--- src/rtl/fetch_sequencer.sv ---
`default_nettype none
// +--------------------------------------------------------------------------+
// | Module   : fetch_sequencer                                               |
// | Brief    : Program counter and byte-serial fetch that assembles 32-bit   |
// |            little-endian instruction words for the Control_Unit.         |
// | Revision : 1.0                                                           |
// +--------------------------------------------------------------------------+
module fetch_sequencer #(
    parameter int MEM_DATA_LENGTH = 8,
    parameter int WORD_SIZE       = 4 * MEM_DATA_LENGTH,
    parameter int MEM_LENGTH      = 64,
    parameter int ADDR_WIDTH      = $clog2(MEM_LENGTH)
) (
    input  logic                       clk,
    input  logic                       rst,
    input  logic                       start,
    output logic [ADDR_WIDTH-1:0]      mem_addr,
    input  logic [MEM_DATA_LENGTH-1:0] mem_rdata,
    output logic [WORD_SIZE-1:0]       instr,
    output logic                       instr_valid,
    input  logic                       instr_ready,
    output logic [ADDR_WIDTH-1:0]      pc,
    input  logic                       redirect,
    input  logic [ADDR_WIDTH-1:0]      redirect_addr,
    output logic                       busy
);

    typedef enum logic [1:0] {
        S_IDLE  = 2'd0,
        S_FETCH = 2'd1,
        S_VALID = 2'd2
    } state_t;

    localparam logic [2:0] C_LAST_BEAT = 3'd4;

    state_t                  r_state_q, w_state_d;
    logic [2:0]              r_beat_q,  w_beat_d;
    logic [ADDR_WIDTH-1:0]   r_pc_q,    w_pc_d;
    logic [WORD_SIZE-1:0]    r_instr_q, w_instr_d;
    logic                    w_unused_redirect_lsbs;

    assign w_unused_redirect_lsbs = ^redirect_addr[1:0];

    always_ff @(posedge clk) begin
        if (!rst) begin
            r_state_q <= S_IDLE;
            r_beat_q  <= 3'd0;
            r_pc_q    <= '0;
            r_instr_q <= '0;
        end else begin
            r_state_q <= w_state_d;
            r_beat_q  <= w_beat_d;
            r_pc_q    <= w_pc_d;
            r_instr_q <= w_instr_d;
        end
    end

    always_comb begin
        w_state_d = r_state_q;
        w_beat_d  = r_beat_q;
        w_pc_d    = r_pc_q;
        w_instr_d = r_instr_q;
        case (r_state_q)
            S_IDLE: begin
                if (start) begin
                    w_state_d = S_FETCH;
                    w_beat_d  = 3'd0;
                    w_pc_d    = '0;
                end
            end
            S_FETCH: begin
                // Byte requested in beat k-1 arrives during beat k.
                for (int k = 0; k < 4; k++) begin
                    if (r_beat_q == 3'(k + 1)) begin
                        w_instr_d[MEM_DATA_LENGTH*k +: MEM_DATA_LENGTH] = mem_rdata;
                    end
                end
                if (r_beat_q == C_LAST_BEAT) begin
                    w_state_d = S_VALID;
                    w_beat_d  = 3'd0;
                end else begin
                    w_beat_d = r_beat_q + 3'd1;
                end
            end
            S_VALID: begin
                if (instr_ready) begin
                    w_pc_d    = r_pc_q + ADDR_WIDTH'(4);
                    w_state_d = S_FETCH;
                    w_beat_d  = 3'd0;
                end
            end
            default: begin
                w_state_d = S_IDLE;
                w_beat_d  = 3'd0;
            end
        endcase

        // Redirect overrides any handshake or capture in progress.
        if (redirect && (r_state_q != S_IDLE)) begin
            w_state_d = S_FETCH;
            w_beat_d  = 3'd0;
            w_pc_d    = {redirect_addr[ADDR_WIDTH-1:2], 2'b00};
            w_instr_d = r_instr_q;
        end
    end

    assign mem_addr    = ((r_state_q == S_FETCH) && (r_beat_q != C_LAST_BEAT))
                         ? (r_pc_q + ADDR_WIDTH'(r_beat_q)) : r_pc_q;
    assign instr       = r_instr_q;
    assign pc          = r_pc_q;
    assign instr_valid = (r_state_q == S_VALID);
    assign busy        = (r_state_q != S_IDLE);

endmodule
`default_nettype wire

--- config.mk ---
export PLATFORM = asap7
export DESIGN_NAME = fetch_sequencer
export DESIGN_NICKNAME = d
export VERILOG_FILES = /design/src/rtl/fetch_sequencer.sv
export SDC_FILE = /design/constraint.sdc
export NUM_CORES = 1
export LEC_CHECK = 0
export CAP_MARGIN = 10
export CORE_ASPECT_RATIO = 0.8
export CORE_MARGIN = 1
export CORE_UTILIZATION = 63
export CORNER = WC
export DETAILED_ROUTE_END_ITERATION = 8
export DONT_BUFFER_PORTS = 1
export GPL_TIMING_DRIVEN = 0
export PLACE_DENSITY = 0.85
export SKIP_CTS_REPAIR_TIMING = 1
export SYNTH_ARGS = -nofsm -noshare
export SYNTH_HDL_FRONTEND = slang
export SYNTH_SLANG_ARGS = --single-unit
--- constraint.sdc ---
# times in ps, capacitances in fF
create_clock -name clk -period 510 [get_ports clk]
set_clock_uncertainty 20 [all_clocks]
set_input_delay 127.5 -clock clk [delete_from_list [all_inputs] [get_ports clk]]
set_output_delay 127.5 -clock clk [all_outputs]
set_load 10 [all_outputs]
==> impl_metrics.py, run 1 <==
metrics = {
    "setup_path": {
        "arrival_ps": 451,
        "worstPathRequired_ps": 363,
        "r2r_start": "r_beat_q[1]",
        "r2r_cells": 9,
        "critPathMaxFanout": 5,
        "reg2reg_to": "instr[16]",
        "crit_path_end_kind": "output pin",
        "path_class": "flip-flop to output pin",
        "start_kind": "flip-flop",
        "ff2ff_setup_slack_ps": 31,
    },
    "timing": {
        "drv_slew": 0,
        "hold_ws_ps": 53.5,
        "tightest_slew_ps": 173,
        "fmax_ghz": 1.67,
        "grt_setup_unrepaired": "yes",
        "tns_ps": -384,
        "setup_viol": 6,
        "period_needed_ps": 599,
        "hold_viol_final": 0,
        "finalCritPeriodShare_pct": 117,
        "relSlewSlack_pct": 45.9,
        "worst_slack_ps": -88.6,
    },
    "routing": {
        "drc_errors": 0,
        "avgViaCountPerCell": 6.94,
        "num_vias": 2442,
        "wl_per_cell_um": 1.88,
        "antenna_left": 0,
        "dr.pass1.iters": 4,
        "drt_iter0_drc": 75,
        "wirelength_um": 663,
    },
    "yosys": {
        "syn_inst": 285,
        "ys_ff_latch": 43,
        "synth_top_area_share_pct": 35.4,
        "netlist-cell-type-count": 32,
        "synth_comb_area_leader": "buffers and inverters",
        "synthAdderAreaFrac_pct": 0.576,
        "netlist_area_um2": 35.5,
        "synth_compound_area_share_pct": 19.7,
        "yosys.area_share.simple_pct": 18.6,
        "synth_top_area_cell": "DFFHQNx1",
        "synth_flop_cell": "DFFHQNx1",
        "avgSynthCellArea_um2": 0.124,
        "synthXorXnorAreaFrac_pct": 3.17,
        "async_flop_share_pct": 0,
        "synth_warnings": 1,
        "synth_fp_nets": 305,
        "synth-seq-area-share_pct": 35.4,
        "synth.area.top_cells": "DFFHQNx1 35%, OA211x2 12%, BUFx6f 8.6%",
    },
    "global_route": {
        "grt_max_degree": 13,
        "grt_overflow_total": 0,
        "grt_pass1_vias": 2112,
        "grt_pass1_wl_um": 1020,
        "grtUsageTotal_pct": 8.86,
    },
    "layout": {
        "final_nets": 324,
        "final_common_cell": "DFFHQNx1",
        "final_cells": 352,
        "final_cell_mix": "43 x DFFHQNx1, 40 x INVx1, 38 x BUFx2, 37 x OA211x2",
        "insertedDiodeCount": 0,
        "synthToLayoutAreaGrowth_pct": 9.78,
        "nFillCells": 284,
        "drive_gt1_share_pct": 48.7,
    },
    "floorplan": {
        "fp.dieW_um": 10.4,
        "dieHeight_um": 8.71,
        "rows": 24,
        "initial_core_util_pct": 65.8,
        "io_pins": 65,
        "core_area_um2": 53.9,
        "die_area_um2": 90.5,
    },
    "hold_path": {
        "whs_path_depth": 3,
        "worstHoldStart": "redirect_addr[5]",
        "whs_endpoint": "pc[5]",
        "hold_class": "input pin to flip-flop",
    },
    "run": {
        "cap_viol_max_count": 0,
    },
    "place": {
        "place_inst": 333,
        "place_ws_ps": -13.1,
        "dp.final_hpwl_um": 501,
        "place.gp.congestion": 0.565,
        "port_buffers": 0,
    },
    "clock_tree": {
        "cts_made_buffers": 5,
        "cts_tree": "done",
        "cts.clk_slew.worst_paths_ps": 59,
        "clock-sinks": 43,
        "cts.path.max_buffers": 2,
        "clock_latency_ps": 81,
        "h-tree-depth": 2,
        "ctsRootBufferMaster": "BUFx2",
    },
    "run_status": {
        "outcome": "complete, but fails checks",
        "violations": "negative setup slack",
    },
    "power_and_ir_drop": {
        "pwr_density_cell_nw_per_um2": 3930,
        "peakVddDrop_v": 0.00102,
        "power_mw": 0.153,
        "p_leak_nw": 638,
    },
}
[cell usage after synthesis, types with 2 or more instances]
master / n
AND2x2: 7
OAI21x1: 2
AO21x1: 6
AND3x1: 3
BUFx3: 7
INVx1: 45
OA211x2: 37
NOR2x1: 6
BUFx2: 23
OR2x2: 3
DFFHQNx1: 43
AND4x1: 4
OR5x1: 2
XNOR2x2: 7
OA21x2: 8
BUFx12f: 2
AO32x1: 2
NAND2x1: 25
OR3x1: 20
BUFx6f: 21
[through the flow]
stage	cell area [um^2]	utilization, %
6_report	38.9	72.2
5_1_grt	38.9	72.2
4_1_cts	37.7	70.0
3_5_place_dp	37.2	69.0
3_3_place_gp	37.2	69.0
2_1_floorplan	35.8	-
[power by group]
part	switching [mW]	internal, mW	total, mW
Sequential	0.00106	0.0807	0.0819
Clock	0.0241	0.0100	0.0341
Combinational	0.0220	0.0145	0.0370
Total	0.0471	0.105	0.153
[state kept, by name, indices dropped and copies added (netlist names)]
register / count
instr: 32
pc: 6
r_beat_q: 3
r_state_q: 2
[final cells by class]
cell class / instances / area [um^2] / area share [%]
multi-input combinational: 142 / 15.2 / 39.0
sequential: 43 / 12.5 / 32.2
buffer: 53 / 6.01 / 15.4
inverter: 47 / 2.33 / 5.99
tap: 48 / 1.40 / 3.60
timing repair buffer: 12 / 0.962 / 2.47
clock buffer: 6 / 0.437 / 1.12
clock inverter: 1 / 0.0729 / 0.187
[critical path, stage by stage (launching register included)]
cell,delay [ps]
DFFHQNx1,97
BUFx6f,39
NAND2x2,16
OA211x2,47
BUFx6f,31
AND5x2,57
XNOR2x2,83
[worst max-delay path by stage]
stage                            from     endpoint  slack, ps  cells past startpoint
after floorplan           r_beat_q[1]  mem_addr[5]         -1                      6
after global placement    r_beat_q[1]  mem_addr[5]        -12                      6
after detailed placement  r_beat_q[1]  mem_addr[5]        -13                      6
after CTS                 r_beat_q[1]  mem_addr[5]       -112                      6
after global routing      r_beat_q[1]  mem_addr[5]       -100                      6
final                     r_beat_q[1]  mem_addr[5]        -89                      6
[logic make-up (layout without fill, tap and decap cells)]
logic type	Yosys count	count (layout)
AO/OA/AOI/OAI	61	61
AND/OR/NAND/NOR	73	73
buffers and inverters	100	119
adder cells (fa/ha/maj)	1	1
XOR/XNOR	7	7
flip-flops	43	43
[per-layer routing]
| layer | vias to the layer above | GRT usage [%] | wire, um |
|---|---|---|---|
| M2 | 1253 | 20.3 | 240 |
| M6 | 0 | 0 | 0 |
| M5 | 0 | 4.60 | 51 |
| M1 | 940 | - | - |
| M4 | 52 | 3.59 | 97 |
| M7 | - | 0 | 0 |
| M3 | 197 | 15.1 | 274 |
No activity file was read; power rests on OpenSTA's default activity.
==> inputs of run 2 (changes only) <==
--- a/config.mk
+++ b/config.mk
@@ -13,7 +13,9 @@
 export DETAILED_ROUTE_END_ITERATION = 8
 export DONT_BUFFER_PORTS = 1
 export GPL_TIMING_DRIVEN = 0
+export HOLD_SLACK_MARGIN = 6.0
 export PLACE_DENSITY = 0.85
+export SETUP_SLACK_MARGIN = 15.0
 export SKIP_CTS_REPAIR_TIMING = 1
 export SYNTH_ARGS = -nofsm -noshare
 export SYNTH_HDL_FRONTEND = slang
==> impl_metrics.py, run 2 (same netlist as run 1, synthesis figures left out) <==
metrics = {
    "run_status": {
        "outcome": "complete, but fails checks",
        "violations": "negative setup slack",
    },
    "hold_path": {
        "whs_path_depth": 3,
        "worstHoldStart": "instr_ready",
        "whs_endpoint": "r_state_q[1]",
        "hold_class": "input pin to flip-flop",
    },
    "setup_path": {
        "crit_path_end_kind": "output pin",
        "critPathMaxFanout": 5,
        "r2r_cells": 7,
        "start_kind": "flip-flop",
        "r2r_start": "r_beat_q[2]",
        "worstPathRequired_ps": 363,
        "path_class": "flip-flop to output pin",
        "ff2ff_setup_slack_ps": 47,
        "arrival_ps": 451,
        "path_cells": "BUFx6f > NAND2x2 > OA211x2 > BUFx6f > AND5x2 > XNOR2x2",
        "cp_common_cell": "BUFx6f",
        "slowest_delay_ps": 95,
        "crit_slowest_cell": "DFFHQNx1",
        "reg2reg_to": "instr[4]",
    },
    "timing": {
        "drv_slew": 0,
        "finalCritPeriodShare_pct": 117,
        "fmax_ghz": 1.67,
        "hold_viol_final": 0,
        "tns_ps": -368,
        "period_needed_ps": 599,
        "relSlewSlack_pct": 46.4,
        "setup_viol": 6,
        "grt_setup_unrepaired": "yes",
        "worst_slack_ps": -88.6,
        "tightest_slew_ps": 171,
    },
    "floorplan": {
        "core_area_um2": 53.9,
        "fp.dieW_um": 10.4,
        "rows": 24,
        "dieHeight_um": 8.71,
        "die_area_um2": 90.5,
        "io_pins": 65,
        "initial_core_util_pct": 65.8,
    },
    "global_route": {
        "grtUsageTotal_pct": 8.65,
        "grt_pass1_vias": 2058,
        "grt_max_degree": 13,
        "grt_pass1_wl_um": 1010,
        "grt_overflow_total": 0,
    },
    "clock_tree": {
        "cts_tree": "done",
        "ctsRootBufferMaster": "BUFx2",
        "cts.clk_slew.worst_paths_ps": 56,
        "cts_made_buffers": 5,
        "clock-sinks": 43,
        "clock_latency_ps": 79,
        "cts.path.max_buffers": 2,
        "h-tree-depth": 2,
    },
    "layout": {
        "final_cell_mix": "43 x DFFHQNx1, 41 x INVx1, 38 x BUFx2, 37 x OA211x2",
        "drive_gt1_share_pct": 48.2,
        "final_common_cell": "DFFHQNx1",
        "synthToLayoutAreaGrowth_pct": 10.3,
        "nFillCells": 264,
        "largest_reg_flops": 32,
        "final_nets": 325,
        "insertedDiodeCount": 0,
    },
    "routing": {
        "num_vias": 2402,
        "dr.pass1.iters": 4,
        "avgViaCountPerCell": 6.80,
        "drc_errors": 0,
        "wirelength_um": 640,
        "antenna_left": 0,
        "wl_per_cell_um": 1.81,
        "drt_iter0_drc": 101,
    },
    "run": {
        "cap_viol_max_count": 0,
    },
    "place": {
        "port_buffers": 0,
        "place.gp.congestion": 0.560,
        "dp.final_hpwl_um": 485,
    },
    "power_and_ir_drop": {
        "power_mw": 0.159,
        "p_leak_nw": 639,
        "pwr_density_cell_nw_per_um2": 4060,
        "peakVddDrop_v": 0.00125,
    },
}
==> run 2: cell types whose count changed in the layout (fill, tap and decap cells not counted), sizes merged <==
cell	delta
BUF	+2
INV	-1
==> run 2: worst max-delay path by stage <==
| stage | from | to | slack (ps) | cells after the start |
|---|---|---|---|---|
| after floorplan | r_beat_q[1] | mem_addr[5] | -1 | 6 |
| final | r_beat_q[1] | mem_addr[5] | -89 | 6 |
| after CTS | r_beat_q[1] | mem_addr[5] | -110 | 6 |
| after global placement | r_beat_q[1] | mem_addr[5] | -10 | 6 |
| after detailed placement | r_beat_q[1] | mem_addr[5] | -12 | 6 |
| after global routing | r_beat_q[1] | mem_addr[5] | -105 | 6 |
==> run 2: power by group <==
part	internal (mW)	switching, mW	total (mW)	leakage [nW]
sequential	0.0807	0.00104	0.0818	109
combinational	0.0146	0.0218	0.0370	519
clock	0.0171	0.0229	0.0400	10.8
==> run 2: worst max-delay path: cells and delay by family, from the launching register on <==
family | cells | cell delay (ps)
flip-flops | 1 | 95
XOR/XNOR | 1 | 83
AND/OR/NAND/NOR | 2 | 74
buffers and inverters | 2 | 72
AO/OA/AOI/OAI | 1 | 48
==> run 2: final cells by class <==
cell class | count | area (um^2) | area share [%]
multi-input cells | 142 | 15.2 | 38.8
well taps | 48 | 1.40 | 3.58
inverters | 47 | 2.27 | 5.82
flip-flops and latches | 43 | 12.5 | 32.1
clock buffers | 7 | 0.685 | 1.75
repair buffers | 13 | 1.04 | 2.65
plain buffers | 53 | 6.01 | 15.4
==> run 2: per-layer routing <==
| layer | routed length [um] | up-vias | track usage [%] | share of wire, % |
|---|---|---|---|---|
| M4 | 90 | 51 | 3.68 | 14 |
| M5 | 43 | 0 | 4.03 | 6.7 |
| M2 | 242 | 1219 | 20.9 | 38 |
| M3 | 263 | 189 | 14.0 | 41 |
| M7 | 0 | - | 0 | 0 |
| M1 | - | 943 | - | - |
| M6 | 0 | 0 | 0 | 0 |
==> run 2: through the flow <==
step	worst slack (ps)	cells	utilization [%]	area (um^2)	hold slack, ps
after detailed placement	-11.9	333	69.0	37.2	112
after CTS	-110	340	70.3	37.9	52.4
after floorplan	-1.16	285	-	35.8	103
final	-88.6	353	72.6	39.1	55.0
after global routing	-105	353	72.6	39.1	47.6
after global placement	-9.61	333	69.0	37.2	110
==> inputs of run 3 (changes only) <==
--- a/config.mk
+++ b/config.mk
@@ -16,7 +16,6 @@
 export HOLD_SLACK_MARGIN = 6.0
 export PLACE_DENSITY = 0.85
 export SETUP_SLACK_MARGIN = 15.0
-export SKIP_CTS_REPAIR_TIMING = 1
 export SYNTH_ARGS = -nofsm -noshare
 export SYNTH_HDL_FRONTEND = slang
 export SYNTH_SLANG_ARGS = --single-unit
==> impl_metrics.py, run 3 (same netlist as run 1, synthesis figures left out) <==
metrics = {
    "place": {
        "dp.final_hpwl_um": 485,
        "place_area_um2": 37.2,
        "port_buffers": 0,
        "place_inst": 333,
        "place.gp.congestion": 0.560,
    },
    "layout": {
        "synthToLayoutAreaGrowth_pct": 11.3,
        "drive_gt1_share_pct": 48.9,
        "largest_reg_flops": 32,
        "design_area_um2": 39.5,
        "final_cell_mix": "43 x DFFHQNx1, 40 x INVx1, 39 x BUFx2, 37 x OA211x2, 25 x BUFx6f",
        "final_core_util_pct": 73.2,
        "final_cells": 355,
        "final_common_cell": "DFFHQNx1",
        "final_nets": 327,
        "insertedDiodeCount": 0,
    },
    "timing": {
        "hold_viol_final": 0,
        "relSlewSlack_pct": 46.4,
        "worst_slack_ps": -82.9,
        "tightest_slew_ps": 171,
        "grt_setup_unrepaired": "yes",
        "finalCritPeriodShare_pct": 116,
        "period_needed_ps": 593,
        "drv_slew": 0,
        "setup_viol": 6,
        "fmax_ghz": 1.69,
    },
    "setup_path": {
        "worst_path_dominant_cell_family": "flip-flops",
        "path_cells": "BUFx6f > NAND2x2 > OA211x2 > BUFx6f > AND5x2 > XNOR2x2",
        "r2r_start": "r_beat_q[1]",
        "path_class": "flip-flop to output pin",
        "reg2reg_to": "instr[30]",
        "crit_path_end_kind": "output pin",
        "ff2ff_setup_slack_ps": 27,
        "worstPathRequired_ps": 363,
        "critical_path_buf_inv_count": 2,
        "slowest_delay_ps": 95,
        "crit_slowest_cell": "DFFHQNx1",
        "arrival_ps": 445,
        "cp_common_cell": "BUFx6f",
        "critPathMaxFanout": 6,
        "start_kind": "flip-flop",
        "r2r_cells": 10,
    },
    "floorplan": {
        "die_area_um2": 90.5,
        "initial_core_util_pct": 65.8,
        "dieHeight_um": 8.71,
        "fp.dieW_um": 10.4,
        "core_area_um2": 53.9,
        "rows": 24,
        "io_pins": 65,
    },
    "clock_tree": {
        "clock_latency_ps": 80,
        "cts_tree": "done",
        "clock-sinks": 43,
        "holdBufCountCts": 0,
        "ctsRootBufferMaster": "BUFx2",
        "cts_made_buffers": 5,
        "h-tree-depth": 2,
        "cts.clk_slew.worst_paths_ps": 56,
        "cts.path.max_buffers": 2,
    },
    "run_status": {
        "outcome": "complete, but fails checks",
        "violations": "negative setup slack",
    },
    "power_and_ir_drop": {
        "pwr_density_cell_nw_per_um2": 4050,
        "peakVddDrop_v": 0.00125,
        "p_leak_nw": 650,
        "power_mw": 0.160,
    },
    "routing": {
        "drc_errors": 0,
        "dr_wl_m3_um": 262,
        "wirelength_um": 646,
        "wl_per_cell_um": 1.82,
        "avgViaCountPerCell": 6.80,
        "dr.pass1.iters": 3,
        "antenna_left": 0,
        "wl_m2_um": 250,
        "num_vias": 2414,
        "drt_iter0_drc": 88,
        "m4WireLength_um": 88,
    },
    "hold_path": {
        "whs_endpoint": "r_state_q[1]",
        "hold_class": "input pin to flip-flop",
        "whs_path_depth": 3,
        "worstHoldStart": "instr_ready",
    },
    "global_route": {
        "grt_pass1_vias": 2126,
        "grtUsageTotal_pct": 8.93,
        "grt_pass1_wl_um": 1040,
        "grt_max_degree": 13,
        "grt_overflow_total": 0,
    },
    "run": {
        "cap_viol_max_count": 0,
    },
}
==> run 3: changes by cell type in the layout (fill, tap and decap cells not counted) <==
cell | before | now
INVx5 | 1 | 3
AND2x2 | 7 | 6
AND2x4 | 0 | 1
BUFx2 | 38 | 39
BUFx6f | 24 | 25
INVx1 | 41 | 40
INVx2 | 3 | 2
INVx3 | 0 | 1
INVx4 | 1 | 0
==> run 3: worst reg2reg max path, delay by kind of cell, from the launching register on <==
kind            cells  stage delay [ps]
buf+inv             6              206
compound gates      1               42
flops               1               94
simple gates        3              108
==> run 3: power breakdown <==
part           switching, mW  internal (mW)  total, mW
clock network         0.0229         0.0171     0.0400
logic                 0.0223         0.0154     0.0382
registers            0.00103         0.0807     0.0818
==> run 3: per-layer routing <==
layer	track usage, %	vias to the layer above	part of all wire [%]
M1	-	946	-
M6	0	0	0
M4	3.86	49	14
M3	14.8	194	41
M7	0	-	0
M5	4.36	0	6.8
M2	20.9	1225	39
==> run 3: metrics by stage <==
step	TNS [ps]	worst slack, ps	hold WS, ps
final	-406	-82.9	54.5
after global routing	-499	-99.3	47.6
after floorplan	-1.16	-1.16	103
after global placement	-9.95	-9.61	110
after detailed placement	-14.4	-11.9	112
after CTS	-373	-86.2	52.3
==> run 3: layout make-up <==
type / count / area [um^2]
Buffer: 53 / 6.01
Clock buffer: 7 / 0.685
Tap cell: 48 / 1.40
Multi-Input combinational cell: 142 / 15.2
Sequential cell: 43 / 12.5
Fill cell: 259 / 14.4
Timing Repair Buffer: 15 / 1.25
Inverter: 47 / 2.36
==> run 3: how the worst max path moves through the flow <==
stage                        to   startpoint  depth (start not counted)  slack [ps]
floorplan           mem_addr[5]  r_beat_q[1]                          6          -1
global placement    mem_addr[5]  r_beat_q[1]                          6         -10
detailed placement  mem_addr[5]  r_beat_q[1]                          6         -12
CTS                 mem_addr[2]  r_beat_q[0]                          6         -86
global route        mem_addr[2]  r_beat_q[0]                          6         -99
finish              mem_addr[5]  r_beat_q[1]                          6         -83
==> run 3: what timing repair did <==
item	4_1_cts	5_1_grt
cloned	0	0
resized for setup	10	13
pin swaps	5	7
setup buffers	8	8
setup endpoints to repair	6	7
